$ cat config.mk
export PLATFORM = asap7
export DESIGN_NAME = reg_dump_sequencer
export DESIGN_NICKNAME = d
export VERILOG_FILES = /design/src/rtl/reg_dump_sequencer.sv
export SDC_FILE = /design/constraint.sdc
export NUM_CORES = 1
export LEC_CHECK = 0
export BUFFER_PORTS_ARGS = -buffer_cell BUFx4_ASAP7_75t_R
export CORE_ASPECT_RATIO = 1.1
export CORE_MARGIN = 1
export CORE_UTILIZATION = 31
export CORNER = BC
export DETAILED_ROUTE_END_ITERATION = 10
export PLACE_DENSITY = 0.53
export SYNTH_ARGS = -nofsm -noshare
export SYNTH_HDL_FRONTEND = slang
export SYNTH_SLANG_ARGS = --single-unit
$ cat constraint.sdc
# times in ps, capacitances in fF
create_clock -name clk -period 184 [get_ports clk]
set_clock_uncertainty 15 [all_clocks]
set_input_delay 55.2 -clock clk [delete_from_list [all_inputs] [get_ports clk]]
set_output_delay 55.2 -clock clk [all_outputs]
set_load 2 [all_outputs]
$ cat src/rtl/reg_dump_sequencer.sv
// Streams a header byte then every register MSB-first to a byte transmitter.
// Latency: header offered one cycle after start; one LOAD bubble per register.
// Backpressure: txValid/txData hold while txReady=0; abort drops to IDLE next edge.
module reg_dump_sequencer #(
    parameter int unsigned NUM_REGS = 32,
    parameter logic [7:0]  HEADER   = 8'hA5
) (
    input  logic        clk,
    input  logic        reset,
    input  logic        start,
    input  logic        abort,
    output logic [4:0]  regAddr,
    input  logic [31:0] regData,
    output logic [7:0]  txData,
    output logic        txValid,
    input  logic        txReady,
    output logic        busy,
    output logic        pipeEnable,
    output logic        done
);

    typedef enum logic [2:0] {IDLE, HDR, LOAD, SEND, DONE} state_t;

    localparam logic [4:0] LAST_ADDR = 5'(NUM_REGS - 1);

    state_t      state_q;
    logic [31:0] shift_q;
    logic [1:0]  byte_cnt_q;
    logic [4:0]  addr_q;
    logic        tx_valid_q;
    logic        busy_q;
    logic        done_q;

    // The header is parked in the top byte of the shift register so txData
    // is always shift_q[31:24] and every output comes straight from a flop.
    always_ff @(posedge clk or negedge reset) begin
        if (!reset) begin
            state_q    <= IDLE;
            shift_q    <= '0;
            byte_cnt_q <= '0;
            addr_q     <= '0;
            tx_valid_q <= 1'b0;
            busy_q     <= 1'b0;
            done_q     <= 1'b0;
        end else if (abort && state_q != IDLE) begin
            state_q    <= IDLE;
            tx_valid_q <= 1'b0;
            busy_q     <= 1'b0;
            done_q     <= 1'b0;
        end else begin
            case (state_q)
                IDLE: begin
                    if (start) begin
                        state_q    <= HDR;
                        shift_q    <= {HEADER, 24'h000000};
                        tx_valid_q <= 1'b1;
                        busy_q     <= 1'b1;
                    end
                end
                HDR: begin
                    if (tx_valid_q && txReady) begin
                        addr_q     <= '0;
                        tx_valid_q <= 1'b0;
                        state_q    <= LOAD;
                    end
                end
                LOAD: begin
                    shift_q    <= regData;
                    byte_cnt_q <= '0;
                    tx_valid_q <= 1'b1;
                    state_q    <= SEND;
                end
                SEND: begin
                    if (tx_valid_q && txReady) begin
                        if (byte_cnt_q != 2'd3) begin
                            shift_q    <= {shift_q[23:0], 8'h00};
                            byte_cnt_q <= byte_cnt_q + 2'd1;
                        end else if (addr_q < LAST_ADDR) begin
                            addr_q     <= addr_q + 5'd1;
                            tx_valid_q <= 1'b0;
                            state_q    <= LOAD;
                        end else begin
                            tx_valid_q <= 1'b0;
                            done_q     <= 1'b1;
                            state_q    <= DONE;
                        end
                    end
                end
                DONE: begin
                    done_q  <= 1'b0;
                    busy_q  <= 1'b0;
                    state_q <= IDLE;
                end
                default: begin
                    state_q    <= IDLE;
                    tx_valid_q <= 1'b0;
                    busy_q     <= 1'b0;
                    done_q     <= 1'b0;
                end
            endcase
        end
    end

    assign regAddr    = addr_q;
    assign txData     = shift_q[31:24];
    assign txValid    = tx_valid_q;
    assign busy       = busy_q;
    assign pipeEnable = ~busy_q;
    assign done       = done_q;

endmodule

* Word level (Yosys, flattened, before mapping) *
Index checks and enable logic that the tools add are counted.

storage, ports and cells
  register bits after elaboration = 45
  memories kept = 0
  logic and storage cells = 79
  latch bits = 0
  output and inout port bits = 17
  bits of input ports = 37
  memory bits (writable) = 0
  bits in read-only memories = 0

cells by class
  divide/modulo/power cells = 0
  shifts and indexed selects = 0
  add/subtract/negate cells = 2
  bitwise operators = 2
  reductions and logical operators = 16
  $mul = 0
  muxes and demuxes = 32
  order comparisons = 1
  equality and inequality tests = 19

operators by type and width
  kind                                                   number
  two-way mux 32 bit                                     3
  case mux 32 bit (3 select lines)                       1
  two-way mux 5 bit                                      4
  two-way mux 3 bit                                      6
  inequality test 2 bit, second input constant           8
  inequality test 3 bit, second input constant           5
  case mux 3 bit (4 select lines)                        1
  AND reduction 4 bit                                    3
  two-way mux 1 bit                                      10
  case mux 5 bit (2 select lines)                        1
  AND reduction 5 bit                                    2
  == test 3 x 2 -> 1 bit, second input constant          2
  AND reduction 6 bit                                    1
  nonzero test 3 bit                                     2
  OR reduction 3 bit                                     2
  adder 5 x 1 -> 5 bit, second input constant            1
  less-than comparator 5 bit, second input constant      1
  case mux 1 bit (5 select lines)                        1
  two-way mux 2 bit                                      2
  inequality test 2 x 1 -> 1 bit, second input constant  2
  case mux 1 bit (2 select lines)                        2
  case mux 2 bit (2 select lines)                        1
  nonzero test 2 bit                                     2
  == test 3 x 1 -> 1 bit, second input constant          1
  other kinds (6)                                        8

* Longest topological paths before layout *
Gate-level depths: netlist (run 1).

  depth in word-level cells = 6
  gate-level depth with buffers = 8
  mapped depth without buffers = 6

* Worst setup path before layout (run 1) *
No wires, ideal clock.

  path type = register to register
  start point = register byte_cnt_q[0]
  end point = register shift_q[29]
  arrival = 173.2 ps
  stages on the path, launching flop included = 7
  period minus slack after synthesis = 203.4 ps
  path slack = -19.4 ps
  required time = 153.7 ps
  setup time = 15.3 ps
  path buffers = 1
  cell sequence = DFFASRHQNx1 NOR2x1 OR2x2 AO221x2 BUFx6f AO221x1 OAI21x1

between the ends
  longest elaborated chain between the ends = 3

RTL lines
  element                                 RTL line  RTL
  start: declaration                      28        logic [1:0] byte_cnt_q;
  start signal: assignment                77        byte_cnt_q <= byte_cnt_q + 2'd1;
  inequality test 2 bit                   75        if (byte_cnt_q != 2'd3) begin
  inequality test 2 bit (no source line)  -
  AND reduction 5 bit (no source line)    -
  end signal: assignment                  55        shift_q <= {HEADER, 24'h000000};
  end signal: assignment                  68        shift_q <= regData;
  end signal: assignment                  76        shift_q <= {shift_q[23:0], 8'h00};
  end: declaration                        27        logic [31:0] shift_q;

No other way between the ends.
A chain may end at the register's enable or synchronous reset.

* Final worst setup path (run 1) *
  start point = register state_q[0]
  end point = register shift_q[31]

between the ends
  longest elaborated chain between the ends = 4
  elaborated cells between the ends (all ways) = 12
  those cells by class = eq/ne (5); mux (1); bitwise (1); reduce/logical (5)

RTL lines
  element                                                      RTL line  RTL
  start: declaration                                           26        state_t state_q;
  start signal: assignment                                     38        state_q <= IDLE;
  start signal: assignment                                     46        state_q <= IDLE;
  start signal: assignment                                     54        state_q <= HDR;
  branches (longest 4 deep; another with AND reduction 5 bit)  -

Parallel ways; which one is timed is not known.

==> out/results.ini, run 1 <==
[global_routing]
grt_pass1_wl_mm = 1.26
grt_pass1_vias = 2683
gr-total-overflow = 0
grt_usage_pct = 5.93
grt_max_degree = 46

[sta]
rsz0062_at_grt = true
relSlewSlack_pct = 65.0
finalWorstSetupSlack_ps = -19.0
setup_violations = 48
post-route-period-util_pct = 110
maxSlewViolCount = 0
finalHoldViolations = 0
clock.fmax_ghz = 4.93
period_minus_slack_ps = 203
whs_ps = 2.30
worst_slew_pin_slew_ps = 112

[critical_path]
critPathMaxStageDelay_ps = 48
critPathKind = reg -> reg
worstPathCellList = BUFx6f -> NAND2x2 -> AO21x2 -> AO221x2 -> BUFx6f -> AO221x1 -> OAI21x1
cp_common_cell = BUFx6f
cp_max_fo = 11
r2r_cells = 7
end_kind = flop
r2r-start = state_q[0]
worstSetupStartpointType = flop
startpoint = state_q[0]
cp_data_arrival_time_ps = 218
r2r_slack_ps = -19
cp_slowest_cell = DFFASRHQNx1
crit_required_ps = 199
r2r-end = shift_q[31]

[final_layout]
synthToLayoutAreaGrowth_pct = 45.3
final_util_pct = 45.9
n_antenna_cell = 0
drive_gt1_share_pct = 45.0
num-nets-final = 434

[synthesis]
yosysSeqAreaShare_pct = 47.8
syn_avg_cell_area_um2 = 0.144
syn_inst = 248
synth_seq_cells = 45
yosysWarnings = 1
synthTopCellsByArea = DFFASRHQNx1, AO221x1, OA21x2
yosysTopAreaCell = DFFASRHQNx1
yosysUniqueCellTypes = 32
yosysTopAreaCellShare_pct = 47.8
synth_area_um2 = 35.7

[hold_path]
hp-class = in -> async

[detailed_routing]
avgRoutedWirePerCell_um = 1.62
routed_wl_um = 779
ant_nets = 0
vias_per_cell = 5.93
drt_pass1_iterations = 4
drtIter0Drc = 43
num_vias = 2846
route.detailed.drc = 0

[clocking]
clk-insertion-delay-late_ps = 43
clockBufferDepth = 2
cts.clk_slew.worst_paths_ps = 20
h-tree-depth = 2
cts_buffers = 5
cts_tree = done
root_buffer = BUFx4
clock-sinks = 45

[floorplanning]
fp-row-count = 41
initial_core_util_pct = 31.6
die_area_um2 = 162
die_w_um = 12.2
core_um2 = 113
fp.dieH_um = 13.3
pin_count = 54

[placed_design]
gp_routability_congestion = 0.517
place_hpwl_um = 551
post-place-ws_ps = -28.0
port-buffer-count = 53

[status]
status = complete, but fails checks
violations = setup timing

[power]
leakage_nw = 28.5
ir_drop_uv = 11600
p_per_area_nw_per_um2 = 42100
power.total_mw = 2.18

[job]
drv_cap = 0

-- cell families (layout without fill, tap and decap cells) --
kind of cell           count (synthesis)  in the layout  synth area share [%]
DFF                                   45             45                  47.8
other                                  1             45                 0.122
and+or+nand+nor                       44             44                  11.4
AOI/OAI and AO/OA                     84             84                  27.6
buffers and inverters                 74            180                  13.1
-- synth_stat cells (all sizes together) --
| library cell | count |
|---|---|
| OR3 | 10 |
| INV | 50 |
| AO221 | 25 |
| OAI21 | 10 |
| AO32 | 4 |
| AOI22 | 1 |
| OA211 | 1 |
| DFFASRHQN | 45 |
| OR4 | 2 |
| AND2 | 4 |
| TIEHI | 1 |
| NOR2 | 7 |
| OR2 | 1 |
| NAND2 | 4 |
| OR5 | 1 |
| AO21 | 16 |
| AOI221 | 1 |
| OA21 | 24 |
| BUF | 24 |
| AND5 | 1 |
| AOI21 | 2 |
| AND3 | 14 |
-- layer usage --
| layer | wire, µm | track usage (%) | up-vias |
|---|---|---|---|
| M6 | 0 | 0 | 0 |
| M2 | 323 | 14.6 | 1571 |
| M3 | 361 | 11.1 | 146 |
| M4 | 70 | 1.85 | 28 |
| M1 | - | - | 1101 |
| M7 | 0 | 0 | - |
| M5 | 24 | 1.63 | 0 |
-- final cells by class --
cell class              count  area, µm²
multi-input cells         128       14.4
repair buffers            122       12.9
clock inverters             1     0.0875
well taps                  82       2.39
inverters                  50       2.41
fillers                   603       61.1
tie cells                  45       1.97
flip-flops and latches     45       17.1
clock buffers               7      0.656
-- per-stage QoR --
step | std cells | TNS, ps | cell area, µm²
floorplan | 292 | -400 | 38.0
global placement | 444 | -849 | 47.6
detailed placement | 444 | -880 | 47.6
CTS | 473 | -580 | 51.1
global route | 480 | -802 | 51.9
finish | 480 | -558 | 51.9
-- where the power goes --
part           leakage (nW)  switching (mW)  internal (mW)
clock                 0.533           0.123         0.0828
combinational          22.9           0.565          0.775
sequential             5.03          0.0703          0.567
total                  28.5           0.758           1.42
-- sequential cells by signal, summed over array words and instances, names as in the netlist --
signal / cells
shift_q: 32
regAddr: 5
state_q: 3
byte_cnt_q: 2
busy: 1
done: 1
txValid: 1
-- how the worst max path moves through the flow --
| stage | to | cells after the start |
|---|---|---|
| 2_1_floorplan | shift_q[29] | 6 |
| 3_3_place_gp | shift_q[26] | 7 |
| 3_5_place_dp | shift_q[26] | 7 |
| 4_1_cts | shift_q[31] | 7 |
| 5_1_grt | shift_q[31] | 7 |
| 6_report | shift_q[31] | 7 |
-- what timing repair did --
| action | CTS | global route |
|---|---|---|
| hold buffers | 0 | 0 |
| endpoints found under the setup margin | 57 | 59 |
| resized for setup | 35 | 5 |
| pin swaps | 19 | 12 |
| setup buffers | 21 | 7 |
-- worst max-delay path, delay by kind of cell, from the launching register on --
kind,cells,cell delay [ps]
AO/OA/AOI/OAI,4,83
buffers and inverters,2,36
flip-flops,1,48
AND/OR/NAND/NOR,1,7
-- placed cells by master, fill, tap and decap left out, types with 2 or more instances in the layout --
cell type and instances:
AND2x2 3, AND3x1 13, AO21x1 14, AO21x2 2
AO221x1 24, AO32x1 4, AOI21x1 2, BUFx2 2
BUFx3 50, BUFx4 41, BUFx4f 13, BUFx6f 23
DFFASRHQNx1 45, INVx1 41, INVx2 4, INVx3 4
INVx4 2, NAND2x2 3, NOR2x1 6, OA21x2 24
OAI21x1 10, OR3x1 9, OR4x1 2, TIEHIx1 45
(Power assumes the default switching activity.)
==> run 2, diff against run 1 <==
Settings changed: PLACE_DENSITY 0.53 to 0.51.
Clock period 184 ps to 210 ps, I/O delays scaled along.
==> run 2 against run 1 <==
The flow now finishes without violations. Worst hold slack better by 8.7 ps. Register-to-register slack improved by 21 ps. Setup slack improved by 21 ps. First-iteration DRC count grew 81%. Wire length fell by 3.9%.
==> out/results.ini, run 2 (synthesized netlist as in run 1, its figures left out) <==
[status]
status = completed

[critical_path]
worstSetupStartpointType = flop
end_kind = flop
r2r_cells = 7
cp_data_arrival_time_ps = 223
cp_max_fo = 15
r2r_slack_ps = 2
critPathKind = reg -> reg
crit_required_ps = 225

[sta]
period_minus_slack_ps = 208
maxSlewViolCount = 0
clock.fmax_ghz = 4.80
relSlewSlack_pct = 68.6
setup_violations = 0
finalHoldViolations = 0
post-route-period-util_pct = 99.2
rsz0062_at_grt = true
finalWorstSetupSlack_ps = 1.68
whs_ps = 11.0
worst_slew_pin_slew_ps = 100

[power]
leakage_nw = 23.5
ir_drop_uv = 10400
p_per_area_nw_per_um2 = 36900
power.total_mw = 1.75

[placed_design]
post-place-ws_ps = -18.9
place_hpwl_um = 537
gp_routability_congestion = 0.523
dp_cells = 432
port-buffer-count = 53

[floorplanning]
pin_count = 54
initial_core_util_pct = 31.6
core_um2 = 113
die_w_um = 12.2
die_area_um2 = 162
fp.dieH_um = 13.3
fp-row-count = 41

[hold_path]
hp-class = in -> async

[final_layout]
synthToLayoutAreaGrowth_pct = 33.1
final_cell_mix = BUFx4, DFFASRHQNx1, TIEHIx1, INVx1
num-nets-final = 398
seq_area_um2 = 17.1
drive_gt1_share_pct = 37.8
fill_cells = 622
final_util_pct = 42.1
largest-register = shift_q
largest_register_ffs = 32
final_common_cell = BUFx4
n_antenna_cell = 0
final_cells = 444
multiInputGateArea_um2 = 14.0

[detailed_routing]
num_vias = 2708
vias_per_cell = 6.10
avgRoutedWirePerCell_um = 1.69
drt_pass1_iterations = 4
drtIter0Drc = 78
route.detailed.drc = 0
routed_wl_um = 749
ant_nets = 0

[clocking]
cts_tree = done
cts_buffers = 5
clockBufferDepth = 2
cts.clk_slew.worst_paths_ps = 19
postCtsHoldBufs = 0
root_buffer = BUFx4
clk-insertion-delay-late_ps = 43
clock-sinks = 45
h-tree-depth = 2

[global_routing]
grt_pass1_vias = 2522
grt_max_degree = 46
grt_pass1_wl_mm = 1.20
grt_usage_pct = 5.72
gr-total-overflow = 0

[job]
drv_cap = 0

==> run 2: cell types whose count changed in the layout (fill, tap and decap cells not counted), moves of 3 or more <==
cell / before / now
BUFx4: 41 / 55
BUFx6f: 23 / 11
BUFx4f: 13 / 3
BUFx3: 50 / 22
INVx1: 41 / 44
==> run 2: area by class of cell <==
type / instances / area share (%)
tap: 82 / 5.03
tie: 45 / 4.14
timing repair buffer: 86 / 18.9
multi-input combinational: 128 / 29.4
clock inverter: 1 / 0.153
inverter: 50 / 4.90
clock buffer: 7 / 1.59
sequential: 45 / 35.9
==> run 2: where the power goes <==
part | switching, mW | internal (mW)
combinational | 0.447 | 0.547
clock | 0.105 | 0.0872
sequential | 0.0701 | 0.497
total | 0.622 | 1.13
==> run 2: worst paths after layout <==
kind	startpoint	to
min reg2reg	shift_q[29]	shift_q[29]
min in group clk	shift_q[29]	shift_q[29]
max	state_q[1]	shift_q[24]
max in group asynchronous	reset	txValid
min	reset	shift_q[28]
max reg2reg	state_q[1]	shift_q[24]
==> run 2: routing by layer <==
metal	wire length, µm	vias to the layer above	track usage [%]
M3	353	152	10.7
M7	0	-	0
M6	0	0	0
M1	-	1029	-
M2	296	1497	13.5
M4	71	30	2.12
M5	27	0	1.94
==> run 2: timing repair <==
action,4_1_cts,5_1_grt
hold endpoints to repair,0,0
pin swaps,1,4
gates resized for setup,1,10
setup endpoints to repair,5,10
gates cloned,0,0
setup buffers,4,2
==> run 2: metrics by stage <==
stage | cell area (µm²) | TNS, ps
after global placement | 46.1 | -463
after CTS | 47.1 | 0
final | 47.6 | 0
after detailed placement | 46.1 | -478
after floorplan | 37.6 | 0
after global routing | 47.6 | -2.28
==> run 2: critical path, cell delays in order (launching register included) <==
cell	delay (ps)
DFFASRHQNx1	52
BUFx6f	18
NAND2x2	6
AO21x2	19
AO221x2	31
BUFx6f	18
AO221x1	26
OAI21x1	6
==> run 3, diff against run 2 <==
Settings changed: CORE_UTILIZATION 31 to 34, PLACE_DENSITY 0.51 to 0.55.
==> run 3 against run 2 <==
The flow now finishes with violations (setup timing). Sequential cell count did not move. Total power rose by 3.6%. Combinational power rose by 9%.
==> out/results.ini, run 3 (synthesized netlist as in run 1, its figures left out) <==
[critical_path]
cp.depth = 7
crit_required_ps = 222
cp_slowest_cell = DFFASRHQNx1
worstSetupStartpointType = flop
cp_max_fo = 7
critPathKind = reg -> reg
end_kind = flop
critPathCapture = shift_q[31]
r2r_cells = 7
r2r-start = state_q[1]
r2r-end = shift_q[31]
crit_buf_inv = 2
worstPathCellList = BUFx6f -> NAND2x2 -> AO21x2 -> AO221x2 -> BUFx6f -> AO221x1 -> OAI21x1
cp_common_cell = BUFx6f
startpoint = state_q[1]
cp_data_arrival_time_ps = 225
critPathMaxStageDelay_ps = 57
crit_family = compound AO/OA/AOI/OAI gates
r2r_slack_ps = -3

[placed_design]
place_hpwl_um = 521
gp_routability_congestion = 0.506
dp_cells = 433
placedInstanceArea_um2 = 46.4
post-place-ws_ps = -22.5
port-buffer-count = 53

[detailed_routing]
drt_pass1_iterations = 4
route.detailed.drc = 0
avgRoutedWirePerCell_um = 1.67
ant_nets = 0
num_vias = 2730
vias_per_cell = 6.05
routed_wl_um = 752
drtIter0Drc = 110

[clocking]
root_buffer = BUFx2
clockBufferDepth = 2
clock-sinks = 45
cts_tree = done
cts.clk_slew.worst_paths_ps = 31
h-tree-depth = 2
cts_buffers = 5
clk-insertion-delay-late_ps = 41
postCtsHoldBufs = 0

[status]
violations = setup timing
status = complete, but fails checks

[power]
combinationalPowerShare_pct = 59.3
leakage_nw = 24.3
power_frac_clock_pct = 9.4
ir_drop_uv = 8590
switching_share_pct = 35.7
p_int_mw = 1.17
seq_power_share_pct = 31.2
p_per_area_nw_per_um2 = 37500
switchingPower_mw = 0.649

[sta]
post-route-period-util_pct = 101
finalWorstSetupSlack_ps = -3.09
setup_violations = 7
period_minus_slack_ps = 213
clock.fmax_ghz = 4.69
maxSlewViolCount = 0
rsz0062_at_grt = true
tns_ps = -13.2
relSlewSlack_pct = 74.2
worst_slew_pin_slew_ps = 82.5
finalHoldViolations = 0

[global_routing]
grt_pass1_wl_mm = 1.22
grt_usage_pct = 6.16
gr-total-overflow = 0
grt_max_degree = 46
grt_pass1_vias = 2599

[hold_path]
hp-class = in -> async

[job]
drv_cap = 0

[floorplanning]
core_um2 = 102
fp-row-count = 39
pin_count = 54
fp.dieH_um = 12.7
initial_core_util_pct = 34.9
die_w_um = 11.8
die_area_um2 = 150

[final_layout]
fin_area_um2 = 48.5
final_common_cell = BUFx4
num-nets-final = 409
final_cell_mix = BUFx4, DFFASRHQNx1, TIEHIx1, INVx1, BUFx3
n_antenna_cell = 0
largest_register_ffs = 32
drive_gt1_share_pct = 39.7
synthToLayoutAreaGrowth_pct = 35.7
final_cells = 451
fill_cells = 556
largest-register = shift_q
final_util_pct = 47.4

-- run 3: power groups by stage --
stage | clock network [mW] | registers [mW] | logic [mW]
after floorplan | 0 | 0.580 | 0.747
after detailed placement | 0 | 0.580 | 1.00
after global placement | 0 | 0.580 | 0.999
after CTS | 0.176 | 0.570 | 1.04
final | 0.171 | 0.567 | 1.08
after global routing | 0.183 | 0.575 | 1.13
-- run 3: worst min path at each step --
stage / start / endpoint / slack, ps / cells past startpoint
2_1_floorplan: shift_q[29] / shift_q[29] / 22 / 1
3_3_place_gp: shift_q[31] / shift_q[31] / 23 / 1
3_5_place_dp: shift_q[31] / shift_q[31] / 23 / 1
4_1_cts: reset / shift_q[20] / 17 / 1
5_1_grt: reset / shift_q[20] / 16 / 1
6_report: reset / shift_q[20] / 18 / 1
-- run 3: metrics by stage --
step                      hold WS [ps]  total power, mW
after CTS                         17.0             1.79
after floorplan                   21.9             1.33
after global routing              15.6             1.88
final                             17.6             1.82
after detailed placement          23.1             1.58
after global placement            22.9             1.58
-- run 3: layout make-up --
type	instances	area, µm²	area share (%)
sequential	45	17.1	35.2
inverter	50	2.35	4.84
tap	78	2.27	4.69
timing repair buffer	97	10.0	20.7
clock buffer	6	0.539	1.11
tie	45	1.97	4.06
clock inverter	2	0.160	0.331
multi-input combinational	128	14.1	29.1
-- run 3: timing repair --
action / CTS / global route
gates resized for setup: 7 / 10
setup buffers: 5 / 4
hold endpoints to repair: 0 / 0
pin swaps: 1 / 7
setup endpoints to repair: 25 / 34
gates cloned: 0 / 1
-- run 3: routing by layer --
layer	GRT usage [%]	routed length [µm]	part of all wire [%]	up-vias
M3	12.1	354	47	149
M7	0	0	0	-
M2	14.4	306	41	1501
M4	2.02	67	8.9	29
M5	1.70	24	3.2	0
M6	0	0	0	0
M1	-	-	-	1051
